**config.mk**
```make
export PLATFORM = ihp-sg13g2
export DESIGN_NAME = pixel_mem_arbiter
export DESIGN_NICKNAME = d
export VERILOG_FILES = /design/src/rtl/pixel_mem_arbiter.sv
export SDC_FILE = /design/constraint.sdc
export NUM_CORES = 1
export LEC_CHECK = 0
export BUFFER_PORTS_ARGS = -buffer_cell sg13g2_buf_4
export CAP_MARGIN = 10
export CORE_UTILIZATION = 52
export DETAILED_ROUTE_END_ITERATION = 7
export PLACE_DENSITY = 0.82
export SLEW_MARGIN = 0
export SYNTH_ARGS = -nofsm -noshare
export SYNTH_HDL_FRONTEND = slang
export SYNTH_SLANG_ARGS = --single-unit
```
**constraint.sdc**
```tcl
create_clock -name clk -period 1.9 [get_ports clk]
set_clock_uncertainty 0.1 [all_clocks]
set_input_delay 0.19 -clock clk [delete_from_list [all_inputs] [get_ports clk]]
set_output_delay 0.19 -clock clk [all_outputs]
set_load 0.005 [all_outputs]
```
**src/rtl/pixel_mem_arbiter.sv**
```systemverilog
// Arbitrates the single-port pixel memory between CPU loads/stores (through a
// one-entry posted write buffer) and the video scanout reader.
module pixel_mem_arbiter #(
  parameter int unsigned N        = 32,
  parameter int unsigned AW       = 16,
  parameter int unsigned MAX_WAIT = 4
) (
  input  logic          clk,
  input  logic          rst,
  input  logic          cpu_we,
  input  logic          cpu_re,
  input  logic [N-1:0]  cpu_addr,
  input  logic [N-1:0]  cpu_wdata,
  output logic [N-1:0]  cpu_rdata,
  output logic          cpu_rvalid,
  output logic          stall,
  input  logic          vid_req,
  input  logic [AW-1:0] vid_addr,
  output logic          vid_gnt,
  output logic [N-1:0]  vid_rdata,
  output logic          vid_rvalid,
  output logic          mem_en,
  output logic          mem_we,
  output logic [AW-1:0] mem_addr,
  output logic [N-1:0]  mem_wdata,
  input  logic [N-1:0]  mem_rdata
);

  localparam int unsigned CW = 4;

  typedef enum logic {IDLE, RD_DATA} state_e;

  state_e          state_q;
  logic            wb_valid_q;
  logic [AW-1:0]   wb_addr_q;
  logic [N-1:0]    wb_data_q;
  logic [CW-1:0]   wait_cnt_q;
  logic            fwd_q;
  logic [N-1:0]    fwd_data_q;
  logic            vid_rvalid_q;

  logic [AW-1:0]   cpu_idx;
  logic            st_req, ld_req, hit, load_pend, drain_pend, cpu_pend;
  logic            override, gnt_vid, gnt_ld, gnt_dr, st_acc;
  logic            unused_addr_bits;

  assign cpu_idx          = cpu_addr[AW+1:2];
  assign unused_addr_bits = ^{cpu_addr[N-1:AW+2], cpu_addr[1:0]};

  always_comb begin
    // Requests are only taken in IDLE; reset masks every grant in its cycle.
    st_req     = (state_q == IDLE) && !rst && cpu_we;
    ld_req     = (state_q == IDLE) && !rst && cpu_re && !cpu_we;
    hit        = wb_valid_q && (wb_addr_q == cpu_idx);
    load_pend  = ld_req && !hit;
    drain_pend = wb_valid_q && !rst;
    cpu_pend   = load_pend || drain_pend;
    override   = (wait_cnt_q == CW'(MAX_WAIT));
    gnt_vid    = vid_req && !rst && !(override && cpu_pend);
    gnt_ld     = !gnt_vid && load_pend;
    gnt_dr     = !gnt_vid && !load_pend && drain_pend;
    st_acc     = st_req && (!wb_valid_q || gnt_dr);
    stall      = (st_req && !st_acc) || ld_req;

    mem_en    = gnt_vid || gnt_ld || gnt_dr;
    mem_we    = gnt_dr;
    mem_addr  = '0;
    mem_wdata = '0;
    if (gnt_vid)     mem_addr = vid_addr;
    else if (gnt_ld) mem_addr = cpu_idx;
    else if (gnt_dr) begin
      mem_addr  = wb_addr_q;
      mem_wdata = wb_data_q;
    end
  end

  assign vid_gnt    = gnt_vid;
  assign vid_rvalid = vid_rvalid_q;
  assign vid_rdata  = vid_rvalid_q ? mem_rdata : '0;
  assign cpu_rvalid = (state_q == RD_DATA);
  assign cpu_rdata  = (state_q != RD_DATA) ? '0 : (fwd_q ? fwd_data_q : mem_rdata);

  always_ff @(posedge clk) begin
    if (rst) begin
      state_q      <= IDLE;
      wb_valid_q   <= 1'b0;
      wb_addr_q    <= '0;
      wb_data_q    <= '0;
      wait_cnt_q   <= '0;
      fwd_q        <= 1'b0;
      fwd_data_q   <= '0;
      vid_rvalid_q <= 1'b0;
    end else begin
      state_q      <= (ld_req && (hit || gnt_ld)) ? RD_DATA : IDLE;
      fwd_q        <= ld_req && hit;
      vid_rvalid_q <= gnt_vid;
      if (ld_req && hit) fwd_data_q <= wb_data_q;

      if (st_acc) begin
        wb_valid_q <= 1'b1;
        wb_addr_q  <= cpu_idx;
        wb_data_q  <= cpu_wdata;
      end else if (gnt_dr) begin
        wb_valid_q <= 1'b0;
      end

      if (gnt_ld || gnt_dr || !cpu_pend) wait_cnt_q <= '0;
      else if (!override)                wait_cnt_q <= wait_cnt_q + CW'(1);
    end
  end

endmodule
```
==> impl_metrics.json, run 1 <==
{
  "leakage_uw": 0.347,
  "min_path_cells": 3,
  "grt_usage_pct": 12.5,
  "p_int_uw": 4170,
  "hold_end": "vid_rvalid",
  "fin_crit_ps": 1920,
  "path_clk_slew_ps": 30,
  "dieArea_sq_um": 30700,
  "fin_crit_sh_pct": 101,
  "drc": 0,
  "diodes": 0,
  "tap_cells": 0,
  "hold_path_class": "input port to register",
  "grt_pass1_vias": 6121,
  "worst_ep_required_time_ps": 1610,
  "end_kind": "output pin",
  "seq_area_frac_synth_pct": 42.2,
  "drv_cap": 0,
  "critical_path.startpoint": "wb_addr_q[10]",
  "worst_pin_slew_ps": 263,
  "finalWirelength_mm": 29.1,
  "p_total_uw": 5040,
  "drv_fanout": 1,
  "die_h_um": 175,
  "clockPowerShare_pct": 37.0,
  "wl_per_cell_um": 26.6,
  "nFillCells": 678,
  "slew_headroom_pct": 89.5,
  "drt-initial-drc-count": 471,
  "vias": 6125,
  "critical_path.startpoint_type": "register",
  "clk_latency_ps": 300,
  "syn_area_sq_um": 10200,
  "ctsHtreeMaxLevel": 4,
  "multi_input_area_sq_um": 5370,
  "nets": 1205,
  "failed_checks": "max-fanout violations, negative setup slack",
  "ios": 235,
  "cp.arrival_ps": 1630,
  "cts_tree": "built",
  "setup_viol": 19,
  "chipWidth_um": 175,
  "setup_ws_ps": -22.1,
  "syn_inst": 683,
  "grt_antenna_before_repair": 0,
  "ir_worst_vdd_v": 0.00726,
  "cts.sinks": 88,
  "r2r_slack_ps": 170,
  "setup_tns_ps": -176,
  "gp_congestion": 0.579,
  "min_from": "vid_req",
  "status": "complete, but fails checks",
  "core_area_sq_um": 19000,
  "overflow": 0,
  "syn_avg_cell_area_sq_um": 15.0,
  "postRouteAntennaNets": 0,
  "hpwl_mm": 21.5,
  "areaGrowthSynthToFinish_pct": 57.8,
  "register_area_sq_um": 4320,
  "vias_per_cell": 5.60,
  "grt_pass1_wl_mm": 44.0,
  "rr_startpoint": "wb_addr_q[10]",
  "ys_ff_latch": 88,
  "r2r_cells": 8,
  "drtPass1Iterations": 6,
  "cts_made_buffers": 17,
  "crit_fanout": 8,
  "clock_tree.root_cell": "buf_8",
  "grt_max_degree": 17,
  "drive_above_1_share_pct": 25.7,
  "power.share.switching_pct": 17.2,
  "slew_viol_final": 0,
  "fmax_ghz": 0.520,
  "path_class": "register to output pin",
  "sequentialPowerShare_pct": 51.6,
  "rsz0062_at_grt": "true",
  "cellPowerDensity_nw_per_um2": 313,
  "yosys_warnings": 1,
  "hold_viol": 0,
  "comb_power_share_pct": 11.4,
  "ctsLongestPathBuffers": 2,
  "power.switching_uw": 869,
  "initial_core_util_pct": 53.7,
  "synth.distinct_cells": 27,
  "core.rowCount": 36,
  "port_buffers": 218,
  "reg2reg_to": "fwd_data_q[25]"
}
what timing repair did:
action,4_1_cts,5_1_grt
setup endpoints to repair,49,45
resized for setup,10,42
hold buffers,49,0
setup buffers,4,8
pin swaps,5,32
endpoints found under the hold margin,49,0
metal layers:
| layer | wire length [um] | global-route usage, % | vias to the layer above | part of all wire (%) |
|---|---|---|---|---|
| Metal2 | 16300 | 34.8 | 2812 | 56 |
| Metal4 | 1410 | 0.369 | 2 | 4.8 |
| Metal3 | 11400 | 17.1 | 246 | 39 |
| Metal5 | 1 | 0 | - | 0.0034 |
| Metal1 | - | - | 3065 | - |
power by group through the flow:
| stage | Sequential (uW) | Clock (uW) | Combinational (uW) |
|---|---|---|---|
| 2_1_floorplan | 2610 | 0 | 209 |
| 3_3_place_gp | 2620 | 0 | 456 |
| 3_5_place_dp | 2620 | 0 | 469 |
| 4_1_cts | 2600 | 1870 | 544 |
| 5_1_grt | 2610 | 1950 | 616 |
| 6_report | 2600 | 1860 | 572 |
through the flow:
step / worst slack (ps) / hold WS, ps / instance area [sq um] / cells / utilization, %
4_1_cts: 0.680 / 11.0 / 15800 / 1086 / 83.3
5_1_grt: -110 / 24.5 / 16100 / 1094 / 84.8
6_report: -22.1 / 39.2 / 16100 / 1094 / 84.8
3_5_place_dp: -6.19 / 204 / 14100 / 1009 / 74.3
3_3_place_gp: 10.7 / 194 / 14100 / 1009 / 74.3
2_1_floorplan: 415 / 184 / 10800 / 770 / -
cell usage in the layout (no fill, tap or decap), drive strengths merged:
cell,netlist,routed
and4,2,2
or3,1,1
a21oi,54,54
xor2,16,16
nor4,3,3
dlygate4sd3,0,49
dfrbpq,88,88
nand3,17,17
buf,59,326
inv,17,25
nor2b,68,68
nand4,17,17
and2,100,100
a22oi,16,16
nand2,102,102
o21ai,19,19
nor2,9,9
mux2,64,64
nor3,19,19
xnor2,3,3
nand2b,3,3
a21o,5,5
tiehi,1,88
sequential cells by signal (all words and copies together), names as in the netlist:
name        count
cpu_rvalid      1
fwd_data_q     32
fwd_q           1
vid_rvalid      1
wait_cnt_q      4
wb_addr_q      16
wb_data_q      32
wb_valid_q      1
synth_stat cells:
master    instances  area (sq um)
nand2b_1          3          27.2
a22oi_1          16           174
nand4_1          17           185
buf_4             1          14.5
buf_8             3          70.8
buf_1            46           334
or3_1             1          12.7
buf_2             9          81.6
and4_1            2          29.0
dfrbpq_1         88          4310
nor4_1            3          32.7
inv_1            17          92.5
a21oi_1          53           481
nor3_1           17           154
o21ai_1          19           172
nor3_2            2          32.7
nor2_1            9          65.3
nor2b_1          68           617
nand2_1         102           740
tiehi             1          7.26
xnor2_1           3          43.5
xor2_1           16           232
a21oi_2           1          14.5
mux2_1           64          1160
and2_1          100           907
a21o_1            5          63.5
nand3_1          17           154
critical path, stage by stage (launching register included):
cell	delay, ps
dfrbpq_2	190
xor2_1	110
nor4_2	210
and4_1	280
a21o_2	170
buf_16	100
buf_8	80
and2_1	100
buf_4	100
area by class of cell:
class,instances,share of cell area (%)
clock buffers,17,4.65
clock inverters,8,0.270
inverters,17,0.574
multi-input cells,518,33.3
flip-flops and latches,88,26.8
tie cells,88,3.96
repair buffers,358,30.4
logic make-up (layout without fill, tap and decap cells):
logic type      count (synthesis)  count (layout)  synth area share (%)
compound gates                 94              94                  8.86
xor+xnor                       19              19                  2.70
buf+inv                        76             400                  5.81
flops                          88              88                  42.2
mux                            64              64                  11.4
other cells                     1              88                0.0711
simple gates                  341             341                  29.0
how the worst max path moves through the flow:
stage,to
5_1_grt,mem_wdata[22]
4_1_cts,mem_addr[13]
3_5_place_dp,mem_wdata[0]
6_report,mem_wdata[22]
2_1_floorplan,fwd_data_q[0]
3_3_place_gp,mem_wdata[14]
No activity file was read; power rests on OpenSTA's default activity.
==> inputs of run 2 (changes only) <==
--- a/config.mk
+++ b/config.mk
@@ -7,10 +7,10 @@
 export LEC_CHECK = 0
 export BUFFER_PORTS_ARGS = -buffer_cell sg13g2_buf_4
 export CAP_MARGIN = 10
-export CORE_UTILIZATION = 52
+export CORE_UTILIZATION = 56
 export DETAILED_ROUTE_END_ITERATION = 7
-export PLACE_DENSITY = 0.82
-export SLEW_MARGIN = 0
+export PLACE_DENSITY = 0.88
+export SLEW_MARGIN = 20
 export SYNTH_ARGS = -nofsm -noshare
 export SYNTH_HDL_FRONTEND = slang
 export SYNTH_SLANG_ARGS = --single-unit
==> constraint.sdc (replaced) <==
create_clock -name clk -period 2.45 [get_ports clk]
set_clock_uncertainty 0.1 [all_clocks]
set_input_delay 0.245 -clock clk [delete_from_list [all_inputs] [get_ports clk]]
set_output_delay 0.245 -clock clk [all_outputs]
set_load 0.005 [all_outputs]
==> impl_metrics.json, run 2 (same netlist as run 1, synthesis figures left out) <==
{
  "status": "complete, but fails checks",
  "failed_checks": "max-fanout violations",
  "leakage_uw": 0.307,
  "grt_usage_pct": 12.9,
  "drt-initial-drc-count": 429,
  "clock_tree.root_cell": "buf_4",
  "drv_cap": 0,
  "clk_latency_ps": 330,
  "rsz0062_at_grt": "false",
  "cts_tree": "built",
  "gp_congestion": 0.546,
  "path_class": "input port to output pin",
  "end_kind": "output pin",
  "cp.depth": 9,
  "slew_viol_final": 0,
  "cp.arrival_ps": 1950,
  "reg_top3": "fwd_data_q: 32 flops, wb_data_q: 32 flops, wb_addr_q: 16 flops",
  "cts.sinks": 88,
  "vias": 6088,
  "final_cell_mix": "219 x buf_4, 102 x nand2_1, 100 x and2_1, 88 x dfrbpq_1, 88 x tiehi",
  "fin_crit_sh_pct": 93.6,
  "crit_chain": "dlygate4sd3_1 > buf_4 > xor2_1 > nor4_2 > and4_1 > a21o_2 > buf_1 > and2_1 > buf_4",
  "hold_path_class": "input port to register",
  "slowest_delay_ps": 370,
  "drc": 0,
  "hold_viol": 0,
  "critPathTopFamily": "buffers and inverters",
  "drtPass1Iterations": 4,
  "ir_worst_vdd_v": 0.00440,
  "dieArea_sq_um": 28900,
  "slew_headroom_pct": 83.4,
  "path_clk_slew_ps": 30,
  "r2r_cells": 6,
  "setup_tns_ps": 0,
  "core_area_sq_um": 17800,
  "grt_pass1_vias": 6015,
  "cts_made_buffers": 17,
  "vias_per_cell": 5.66,
  "areaGrowthSynthToFinish_pct": 49.7,
  "finalWirelength_mm": 27.9,
  "postLayoutCellArea_sq_um": 15300,
  "grt_antenna_before_repair": 0,
  "place_area_sq_um": 14100,
  "crit_slowest_cell": "dlygate4sd3_1",
  "worst_pin_slew_ps": 417,
  "crit_fanout": 8,
  "core.rowCount": 35,
  "worst_ep_required_time_ps": 2110,
  "nets": 1186,
  "fmax_ghz": 0.436,
  "wl_per_cell_um": 26.0,
  "hpwl_mm": 21.2,
  "ios": 235,
  "tap_cells": 0,
  "ctsLongestPathBuffers": 2,
  "initial_core_util_pct": 57.4,
  "critical_path.startpoint_type": "input port",
  "fin_crit_ps": 2290,
  "ctsHtreeMaxLevel": 4,
  "drv_fanout": 1,
  "grt_pass1_wl_mm": 42.5,
  "crit_top_cell": "buf_4",
  "chipWidth_um": 170,
  "die_h_um": 170,
  "postRouteAntennaNets": 0,
  "drive_above_1_share_pct": 22.7,
  "final_common_cell": "buf_4",
  "min_path_cells": 3,
  "diodes": 0,
  "cellPowerDensity_nw_per_um2": 217,
  "path_buf_inv": 4,
  "grt_max_degree": 17,
  "p_total_uw": 3310,
  "overflow": 0,
  "setup_viol": 0,
  "port_buffers": 218,
  "fin_util_pct": 86.0
}
==> run 2: cell types whose count changed in the layout (fill, tap and decap cells not counted), sizes merged <==
cell,delta
dlygate4sd3,-1
buf,-18
==> run 2: routing by layer <==
metal,global-route usage (%),up-vias,wire length (um)
Metal5,0,-,12
Metal4,0.820,5,1900
Metal3,16.9,297,10600
Metal2,36.2,2765,15400
Metal1,-,3021,-
==> run 2: final timing paths <==
path	from	to	slack, ps
max	cpu_addr[12]	mem_wdata[17]	160
min	cpu_wdata[24]	wb_data_q[24]	20
max reg2reg	wb_addr_q[7]	fwd_data_q[13]	540
min reg2reg	wb_data_q[26]	wb_data_q[26]	210
==> run 2: timing repair <==
| action | CTS | global route |
|---|---|---|
| setup buffers | 0 | 0 |
| hold buffers | 45 | 3 |
| hold endpoints to repair | 45 | 3 |
| resized for setup | 0 | 2 |
| endpoints found under the setup margin | 0 | 30 |
==> run 2: layout make-up <==
| class | count | area [sq um] |
|---|---|---|
| tie cells | 88 | 639 |
| clock buffers | 17 | 392 |
| flip-flops and latches | 88 | 4310 |
| repair buffers | 339 | 4500 |
| clock inverters | 8 | 43.5 |
| fillers | 600 | 2490 |
| multi-input cells | 518 | 5310 |
| inverters | 17 | 92.5 |
==> run 2: power breakdown <==
part / internal (uW) / switching (uW)
clock: 502 / 374
sequential: 1990 / 24.1
combinational: 240 / 184
==> run 2: tightest hold or removal path, cell delays in order <==
cell and delay (ps):
buf_4 60, nand2_1 40, a21oi_1 60
==> run 2: per-stage QoR <==
stage | worst slack, ps | hold slack, ps | instances
6_report | 157 | 16.7 | 1075
4_1_cts | 71.6 | 0.452 | 1072
2_1_floorplan | 899 | 184 | 770
3_3_place_gp | 489 | 195 | 1002
3_5_place_dp | 457 | 198 | 1002
5_1_grt | 37.8 | 1.44 | 1075
==> inputs of run 3 (changes only) <==
--- a/config.mk
+++ b/config.mk
@@ -5,10 +5,13 @@
 export SDC_FILE = /design/constraint.sdc
 export NUM_CORES = 1
 export LEC_CHECK = 0
+export ABC_AREA = 1
 export BUFFER_PORTS_ARGS = -buffer_cell sg13g2_buf_4
 export CAP_MARGIN = 10
 export CORE_UTILIZATION = 56
+export CTS_CLUSTER_SIZE = 6
 export DETAILED_ROUTE_END_ITERATION = 7
+export HOLD_SLACK_MARGIN = 0.1
 export PLACE_DENSITY = 0.88
 export SLEW_MARGIN = 20
 export SYNTH_ARGS = -nofsm -noshare
==> impl_metrics.json, run 3 <==
{
  "status": "complete, but fails checks",
  "failed_checks": "max-fanout violations",
  "register_area_sq_um": 4310,
  "slew_viol_final": 0,
  "ir_worst_vdd_v": 0.00370,
  "min_path_cells": 6,
  "worst_pin_slew_ps": 272,
  "fin_crit_sh_pct": 94.4,
  "clk_latency_ps": 330,
  "hold_end": "fwd_q",
  "r2r_cells": 15,
  "cts.sinks": 88,
  "die_h_um": 170,
  "yosys_warnings": 1,
  "fin_crit_ps": 2310,
  "path_class": "register to output pin",
  "reg2reg_to": "wb_data_q[22]",
  "yosysTopAreaCellShare_pct": 42.2,
  "vias_per_cell": 5.07,
  "path_clk_slew_ps": 40,
  "grt_antenna_before_repair": 0,
  "nFillCells": 663,
  "slowest_delay_ps": 240,
  "drv_fanout": 1,
  "drv_cap": 0,
  "min_from": "cpu_addr[2]",
  "ys_top_cells_by_area": "dfrbpq_1 42%, nand2_1 18%, inv_1 11%, a21oi_1 6.3%, o21ai_1 5.9%",
  "grt_max_degree": 17,
  "hold_path_class": "input port to register",
  "synth.distinct_cells": 26,
  "clock_tree.root_cell": "buf_4",
  "p_int_uw": 2790,
  "setup_ws_ps": 136,
  "dieArea_sq_um": 28900,
  "gp_congestion": 0.574,
  "fin_util_pct": 87.1,
  "nets": 1383,
  "clockPowerShare_pct": 25.7,
  "vias": 6451,
  "postRouteAntennaNets": 0,
  "areaGrowthSynthToFinish_pct": 51.6,
  "syn_inst": 856,
  "core_area_sq_um": 17800,
  "final_cell_mix": "256 x nand2_1, 226 x buf_4, 206 x inv_1, 88 x tiehi, 87 x dfrbpq_1",
  "pre_cts_ws_ps": 209,
  "grt_usage_pct": 12.5,
  "cellPowerDensity_nw_per_um2": 221,
  "grt_pass1_wl_mm": 41.0,
  "worst_ep_required_time_ps": 2110,
  "rr_startpoint": "wb_addr_q[4]",
  "sequentialPowerShare_pct": 59.9,
  "diodes": 0,
  "core.rowCount": 35,
  "finalWirelength_mm": 27.6,
  "drive_above_1_share_pct": 20.7,
  "wl_per_cell_um": 21.7,
  "yosysMostFrequentCell": "nand2_1",
  "tap_cells": 0,
  "drt-initial-drc-count": 361,
  "port_buffers": 218,
  "crit_fanout": 8,
  "hpwl_mm": 20.7,
  "seq_area_frac_synth_pct": 42.2,
  "initial_core_util_pct": 57.5,
  "ctsHtreeMaxLevel": 4,
  "end_kind": "output pin",
  "slew_headroom_pct": 89.1,
  "crit_slowest_cell": "a221oi_1",
  "crit_top_cell": "buf_4",
  "grt_pass1_vias": 6139,
  "crit_chain": "xor2_1 > nor2_1 > nand2_1 > nor2_1 > nand3_1 > buf_4 > a221oi_1 > buf_4 > buf_4 > buf_4 > nand2_1 > inv_1 > buf_4",
  "chipWidth_um": 170,
  "ys_ff_latch": 88,
  "critical_path.startpoint_type": "register",
  "setup_viol": 0,
  "syn_area_sq_um": 10200,
  "cts_tree": "built",
  "ctsLongestPathBuffers": 2,
  "comb_power_share_pct": 14.4,
  "critPathTopFamily": "buffers and inverters",
  "r2r_slack_ps": 360,
  "ys.flop_type": "dfrbpq_1",
  "final_common_cell": "nand2_1",
  "leakage_uw": 0.282,
  "syn_avg_cell_area_sq_um": 11.9,
  "synth_area_leader_cell": "dfrbpq_1",
  "path_buf_inv": 6,
  "cts_made_buffers": 17,
  "power.switching_uw": 628,
  "synth_common_cells": "258 x nand2_1, 198 x inv_1, 88 x dfrbpq_1, 71 x a21oi_1, 66 x o21ai_1",
  "cp.arrival_ps": 1970,
  "overflow": 0,
  "ios": 235,
  "p_total_uw": 3420,
  "drc": 0,
  "power.share.switching_pct": 18.4,
  "fmax_ghz": 0.432,
  "hold_viol": 0,
  "reg_top3": "fwd_data_q: 32 flops, wb_data_q: 32 flops, wb_addr_q: 16 flops",
  "drtPass1Iterations": 5,
  "multi_input_area_sq_um": 4300
}
-- run 3: cell count changes after synthesis, moves of 18 or more --
cell / previous run / this run
mux2_1: 64 / 0
inv_1: 17 / 198
and2_1: 100 / 0
a21oi_1: 53 / 71
nand2_1: 102 / 258
nor2b_1: 68 / 49
o21ai_1: 19 / 66
-- run 3: per-layer routing --
metal	GRT usage [%]	routed length [um]	share of wire, %	up-vias
Metal1	-	-	-	3356
Metal2	32.6	14600	53	2817
Metal3	18.4	11400	41	267
Metal4	0.426	1660	6.0	11
Metal5	0	40	0.14	-
-- run 3: logic make-up (layout without fill, tap and decap cells) --
| logic type | Yosys count | after routing | synth area share (%) |
|---|---|---|---|
| xor gates and xnor gates | 12 | 12 | 1.70 |
| and+or+nand+nor | 346 | 346 | 26.1 |
| DFF | 88 | 88 | 42.2 |
| buffers and inverters | 253 | 582 | 15.7 |
| other | 1 | 88 | 0.0710 |
| AOI/OAI and AO/OA | 156 | 156 | 14.3 |
-- run 3: cell type report --
cell class / count / share of cell area, %
Timing Repair Buffer: 354 / 30.3
Sequential cell: 88 / 27.8
Multi-Input combinational cell: 514 / 27.8
Inverter: 203 / 7.19
Tie cell: 88 / 4.12
Clock buffer: 17 / 2.53
Clock inverter: 8 / 0.281
-- run 3: through the flow --
step	instance area (sq um)	setup TNS (ps)	hold WS, ps	instances
2_1_floorplan	10900	0	156	943
3_3_place_gp	14100	0	176	1184
3_5_place_dp	14100	0	183	1184
4_1_cts	15400	0	142	1262
5_1_grt	15500	-331	157	1272
6_report	15500	0	151	1272
-- run 3: repair_timing --
action,4_1_cts,5_1_grt
setup buffers,1,10
hold buffers,52,0
endpoints found under the hold margin,52,0
resized for setup,0,15
setup endpoints to repair,8,38
pin swaps,1,2
-- run 3: how the worst max path moves through the flow --
stage / startpoint / end / slack (ps) / depth (start not counted)
floorplan: cpu_addr[11] / mem_addr[10] / 830 / 15
global placement: cpu_addr[11] / mem_wdata[10] / 300 / 14
detailed placement: cpu_addr[11] / mem_wdata[8] / 210 / 14
CTS: wb_addr_q[2] / mem_wdata[8] / 0.8 / 11
global route: wb_addr_q[4] / mem_addr[7] / -40 / 16
finish: wb_addr_q[4] / mem_wdata[11] / 140 / 13
-- run 3: worst min-delay path, delay by kind of cell --
| kind | cells | cell delay, ps |
|---|---|---|
| compound gates | 1 | 70 |
| buf+inv | 1 | 70 |
| simple gates | 4 | 160 |
-- run 3: power by group through the flow --
| stage | combinational (uW) | clock (uW) | sequential (uW) |
|---|---|---|---|
| 4_1_cts | 475 | 885 | 2050 |
| 5_1_grt | 537 | 937 | 2050 |
| 3_3_place_gp | 409 | 0 | 2070 |
| 3_5_place_dp | 419 | 0 | 2070 |
| 2_1_floorplan | 221 | 0 | 2060 |
| 6_report | 493 | 877 | 2050 |
